## src/rtl/transit_ctrl.sv

```systemverilog
// rtl/transit_ctrl.sv - transit controller: command/station-ID sequencing FSM with optional obstacle buzzer
//
// Purpose:
//   Accepts GO/STOP command bytes from a UART receiver and station IDs
//   from a barcode reader. It latches the destination, drives in_transit/go
//   toward the motor path and stops when the destination station is seen.
//   Optional macro OBSTACLE_BUZZ_EN compiles in a differential piezo driver.
//   The driver sounds while moving with the proximity sensor blocked.
//
// Ports:
//   clk          in   system clock, all state on posedge
//   rst          in   asynchronous reset, active-high
//   cmd_rdy      in   command byte available (held until cleared)
//   cmd[7:0]     in   [7:6] opcode (00 STOP, 01 GO, else reserved), [5:0] destination
//   ID_vld       in   station ID available (held until cleared)
//   ID[7:0]      in   [7:6] must be 00 for a valid ID, [5:0] station
//   OK2Move      in   proximity sensor clear (low = obstacle)
//   clr_cmd_rdy  out  one-cycle registered pulse consuming cmd
//   clr_ID_vld   out  one-cycle registered pulse consuming ID
//   in_transit   out  registered, high while MOVING
//   go           out  in_transit & OK2Move
//   dest_ID[5:0] out  latched destination
//   buzz, buzz_n out  differential piezo drive (constant 0 without OBSTACLE_BUZZ_EN)

module transit_ctrl #(
  parameter int BUZZ_HALF = 12500
) (
  input  logic       clk,
  input  logic       rst,
  input  logic       cmd_rdy,
  input  logic [7:0] cmd,
  input  logic       ID_vld,
  input  logic [7:0] ID,
  input  logic       OK2Move,
  output logic       clr_cmd_rdy,
  output logic       clr_ID_vld,
  output logic       in_transit,
  output logic       go,
  output logic [5:0] dest_ID,
  output logic       buzz,
  output logic       buzz_n
);

  // A half-period of zero cycles has no meaningful buzzer behaviour.
  if (BUZZ_HALF < 1) begin : g_bad_buzz_half
    $error("transit_ctrl: BUZZ_HALF must be at least 1");
  end

  typedef enum logic {
    IDLE   = 1'b0,
    MOVING = 1'b1
  } state_t;

  localparam logic [1:0] OP_STOP = 2'b00;
  localparam logic [1:0] OP_GO   = 2'b01;

  state_t     state_q, state_d;
  logic [5:0] dest_q, dest_d;
  logic       clr_cmd_q, clr_cmd_d;
  logic       clr_id_q, clr_id_d;
  logic       in_transit_q;

  logic       cmd_evt;
  logic       id_evt;
  logic       id_match;

  // The producers only drop their valid after seeing our clear pulse, so an
  // input still high in the pulse cycle is the same event and is masked.
  assign cmd_evt  = cmd_rdy & ~clr_cmd_q;
  assign id_evt   = ID_vld & ~clr_id_q;
  assign id_match = (ID[7:6] == 2'b00) && (ID[5:0] == dest_q);

  always_comb begin
    state_d   = state_q;
    dest_d    = dest_q;
    clr_cmd_d = 1'b0;
    clr_id_d  = 1'b0;

    case (state_q)
      IDLE: begin
        if (id_evt) begin
          clr_id_d = 1'b1;
        end
        if (cmd_evt) begin
          clr_cmd_d = 1'b1;
          if (cmd[7:6] == OP_GO) begin
            dest_d  = cmd[5:0];
            state_d = MOVING;
          end
        end
      end

      MOVING: begin
        if (id_evt) begin
          clr_id_d = 1'b1;
          if (id_match) begin
            state_d = IDLE;
          end
        end
        // Evaluated after the ID so a GO/STOP in the same cycle overrides
        // an arrival decision; reserved opcodes leave the ID outcome alone.
        if (cmd_evt) begin
          clr_cmd_d = 1'b1;
          if (cmd[7:6] == OP_STOP) begin
            state_d = IDLE;
          end else if (cmd[7:6] == OP_GO) begin
            dest_d  = cmd[5:0];
            state_d = MOVING;
          end
        end
      end

      default: begin
        state_d = IDLE;
      end
    endcase
  end

  always_ff @(posedge clk or posedge rst) begin
    if (rst) begin
      state_q      <= IDLE;
      dest_q       <= 6'd0;
      clr_cmd_q    <= 1'b0;
      clr_id_q     <= 1'b0;
      in_transit_q <= 1'b0;
    end else begin
      state_q      <= state_d;
      dest_q       <= dest_d;
      clr_cmd_q    <= clr_cmd_d;
      clr_id_q     <= clr_id_d;
      in_transit_q <= (state_d == MOVING);
    end
  end

  assign clr_cmd_rdy = clr_cmd_q;
  assign clr_ID_vld  = clr_id_q;
  assign in_transit  = in_transit_q;
  assign dest_ID     = dest_q;
  assign go          = in_transit_q & OK2Move;

`ifdef OBSTACLE_BUZZ_EN
  localparam int CW = $clog2(BUZZ_HALF + 1);

  logic [CW-1:0] buzz_cnt_q, buzz_cnt_d;
  logic          buzz_q, buzz_d;
  logic          buzz_n_q, buzz_n_d;
  logic          blocked;

  assign blocked = in_transit_q & ~OK2Move;

  always_comb begin
    buzz_cnt_d = '0;
    buzz_d     = 1'b0;
    buzz_n_d   = 1'b0;
    if (blocked) begin
      if (buzz_cnt_q == CW'(BUZZ_HALF - 1)) begin
        buzz_cnt_d = '0;
        buzz_d     = ~buzz_q;
      end else begin
        buzz_cnt_d = buzz_cnt_q + 1'b1;
        buzz_d     = buzz_q;
      end
      buzz_n_d = ~buzz_d;
    end
  end

  always_ff @(posedge clk or posedge rst) begin
    if (rst) begin
      buzz_cnt_q <= '0;
      buzz_q     <= 1'b0;
      buzz_n_q   <= 1'b0;
    end else begin
      buzz_cnt_q <= buzz_cnt_d;
      buzz_q     <= buzz_d;
      buzz_n_q   <= buzz_n_d;
    end
  end

  assign buzz   = buzz_q;
  assign buzz_n = buzz_n_q;
`else
  assign buzz   = 1'b0;
  assign buzz_n = 1'b0;
`endif

endmodule
```

## config.mk

```make
export PLATFORM = ihp-sg13g2
export DESIGN_NAME = transit_ctrl
export DESIGN_NICKNAME = d
export VERILOG_FILES = /design/src/rtl/transit_ctrl.sv
export SDC_FILE = /design/constraint.sdc
export NUM_CORES = 1
export LEC_CHECK = 0
export BUFFER_PORTS_ARGS = -buffer_cell sg13g2_buf_4
export CORE_AREA = 30 30 93 96
export CTS_CLUSTER_DIAMETER = 50
export DETAILED_ROUTE_END_ITERATION = 8
export DIE_AREA = 0 0 123 126
export GPL_TIMING_DRIVEN = 0
export PLACE_DENSITY = 0.53
export SLEW_MARGIN = 10
export SYNTH_ARGS = -nofsm -noshare
export SYNTH_HDL_FRONTEND = slang
export SYNTH_SLANG_ARGS = --single-unit
```

## constraint.sdc

```tcl
create_clock -name clk -period 0.9 [get_ports clk]
set_clock_uncertainty 0.15 [all_clocks]
set_input_delay 0.135 -clock clk [delete_from_list [all_inputs] [get_ports clk]]
set_output_delay 0.135 -clock clk [all_outputs]
set_load 0.05 [all_outputs]
```

==> results.md <==
- Outcome: complete, but fails checks
- Failing checks: hold timing
- Most frequent cell after synthesis: dfrbpq_1
- Synth cell types: 16
- Final HPWL DP: slightly above 2000 um
- Flops & latches, synth: 9
- Max-cap violations: 0
- Max VDD drop: between 0.002 and 0.0025 V
- Syn Inst Count: 38
- Clk root buf: buf_2
- CP startpoint kind: flop
- Compound-cell area share of the yosys netlist: 0.02262
- Share of layout cells above drive strength 1: 0.5443
- Core area: roughly 0.004 mm^2
- Slew headroom: 0.9076
- Final global-route overflow total: 0
- Crit path max-delay family: flip-flops
- DRC viols: 0
- Worst-path clk slew: 0.06 ns
- Final ANT Viol Nets: 0
- Max-fanout violation count: 0
- Register area share after synthesis: 0.5498
- LEAKAGE: approximately 180 nW
- Xor/xnor share of the synthesized area: 0.1086
- Input/output buffers: 30
- Row Count: 17
- Setup ws final: around 0.0057 ns
- Pin count of the biggest net entering global routing: 9
- Die Ht: between 100 and 150 um
- Pins over their slew limit: 0
- 1st-iter DRT viols: 9
- Primary FF master, synth: dfrbpq_1
- WHS: -0.01454 ns
- Vias: around 360
- Avg Cell Area, Syn: 21.10 um^2
- Pre-CTS setup slack: -0.05708 ns
- Initial antenna violation count: 0
- WP data arrival: approximately 0.79 ns
- Drt wl/cell: between 20 and 30 um
- Vias in the first global route: 390
- N_taps: 0
- Final setup fails: 0
- CTS Buf Count: 3
- Top cells by area, synth: dfrbpq_1 55%, mux2_1 14%, xor2_1 11%, buf_8 2.9%, a21oi_1 2.3%
- Overall routed net length: roughly 2300 um
- CTS tree: done
- Synthesis Warnings: 1
- Clk buf depth: 2
- Setup TNS Final: 0 ns
- First-pass GRT wire length: roughly 3300 um
- Proportion of synthesized area in mux cells: 0.1357
- Fin crit share: 0.9937
- Vias per inst: 4.519
- WHS Path Cells: 2
- CP endpoint kind: flop
- Max Fclk: approximately 1.1 GHz
- Diodes inserted: 0
- Crit path required time: between 0.7 and 0.8 ns
- Final hold viol count: 2
- Pwr/cell area: about 920 mW/mm^2
- CP max stage delay: 0.20 ns
- Setup CP Type: reg -> reg
- Die area: approximately 0.015 mm^2
- Power Total: around 1.2 mW
- Reg-to-reg slack, setup: 0.006 ns
- Slowest cell on the critical path: dfrbpq_2
- Synth Cell Area: around 800 um^2
- Final min period: just under 0.9 ns
- Gp weighted congestion: around 0.53
- Hold_sp: ID_vld
- Clock sink count: 9
- CP cell instances: nor2b_2 > and3_1 > buf_8 > mux2_1
- Reg2Reg Depth: 4
- WP buf/inv: 1
- Starting Density: 0.2000
- RSZ-0062 raised after global routing: true
- Fillers: 266
- Post-synth top area share: 0.5498
- # IOs: 33
- Die Wd: ~120 um
- Largest family of logic cells by synthesized area: multiplexers
- Most instantiated cells after synthesis: 9 x dfrbpq_1, 6 x mux2_1, 6 x xor2_1
- Largest area contributor in the netlist: dfrbpq_1
- Nets@finish: 101
- CTS H-tree depth: 1
- R2r startpoint: clr_cmd_rdy
- Largest fanout on the critical path: 7
- DRT Pass-1 Iters: 4
- Hold Path Class: in -> reg
- Syn-to-layout area delta: 69.91%
- Hold Path End: clr_ID_vld
- Worst r2r dst: dest_ID[2]
- GRT Resource Usage Total: 0.02203
- Clock Latency Late Sink: about 0.16 ns
- Worst Tran Pin Value: between 0.2 and 0.25 ns
- Simple logic cell fraction of the synthesized area: 0.1131
[how the worst max path moves through the flow]
stage                     slack, ns        start  depth (start not counted)          to
after floorplan               -0.04  clr_cmd_rdy                          4  dest_ID[0]
after global placement        -0.05      cmd_rdy                          5  dest_ID[5]
after detailed placement      -0.06      cmd_rdy                          5  dest_ID[5]
after CTS                  0.000001  clr_cmd_rdy                          4  dest_ID[0]
after global routing          -0.03  clr_cmd_rdy                          4  dest_ID[0]
final                         0.006  clr_cmd_rdy                          4  dest_ID[2]
[area by class of cell]
| cell class | count | area [um^2] | area share |
|---|---|---|---|
| Multi-Input combinational cell | 23 | 315.7 | 0.2317 |
| Sequential cell | 9 | 453.6 | 0.3329 |
| Tie cell | 2 | 14.52 | 0.01065 |
| Inverter | 2 | 10.89 | 0.007989 |
| Timing Repair Buffer | 36 | 497.1 | 0.3648 |
| Clock inverter | 1 | 5.443 | 0.003995 |
| Buffer | 3 | 38.10 | 0.02796 |
| Clock buffer | 3 | 27.22 | 0.01997 |
[report_power, final]
group	internal [mW]	switching (mW)
clock	0.0695	0.0849
combinational	0.199	0.216
sequential	0.641	0.0383
total	0.909	0.339
[sequential cells by signal, indices dropped and copies added, names as in the netlist]
| name | count |
|---|---|
| clr_cmd_rdy | 1 |
| dest_ID | 6 |
| in_transit | 1 |
| clr_ID_vld | 1 |
[cells by family after synthesis]
group	count (synthesis)
multiplexers	6
AND/OR/NAND/NOR	9
AO/OA/AOI/OAI	2
other	1
buffers and inverters	5
flip-flops	9
XOR/XNOR	6
[cells in the final DEF (no fill, tap or decap), drive strengths merged]
cell and count:
buf 41, dfrbpq 9, mux2 6, xor2 6, inv 3, nor2 2, a21oi 2, tielo 2
nor2b 2, and3 1, and2 1, nand2 1, and4 1, nor4 1, dlygate4sd3 1
[metal layers]
metal   GRT usage  up-vias  routed length (um)  share of wire
Metal5          0        -                   0              0
Metal4          0        0                  13         0.0056
Metal3    0.03197        4                1027           0.44
Metal2    0.05976      144                1295           0.55
Metal1          -      209                   -              -
[metrics by stage]
stage               hold WS [ns]  instance area (um^2)  std cells  utilization
global placement          0.1015                  1256         69       0.3131
global route            -0.02136                  1363         79       0.3398
CTS                     -0.01709                  1303         75       0.3249
floorplan                0.08334                 820.1         39            -
finish                  -0.01454                  1363         79       0.3398
detailed placement        0.1035                  1263         70       0.3149
[what timing repair did]
| action | in CTS | in global routing |
|---|---|---|
| setup endpoints to repair | 4 | 8 |
| setup buffers | 1 | 3 |
| hold endpoints to repair | 2 | 3 |
| gates resized for setup | 0 | 3 |
(Power assumes the default switching activity.)
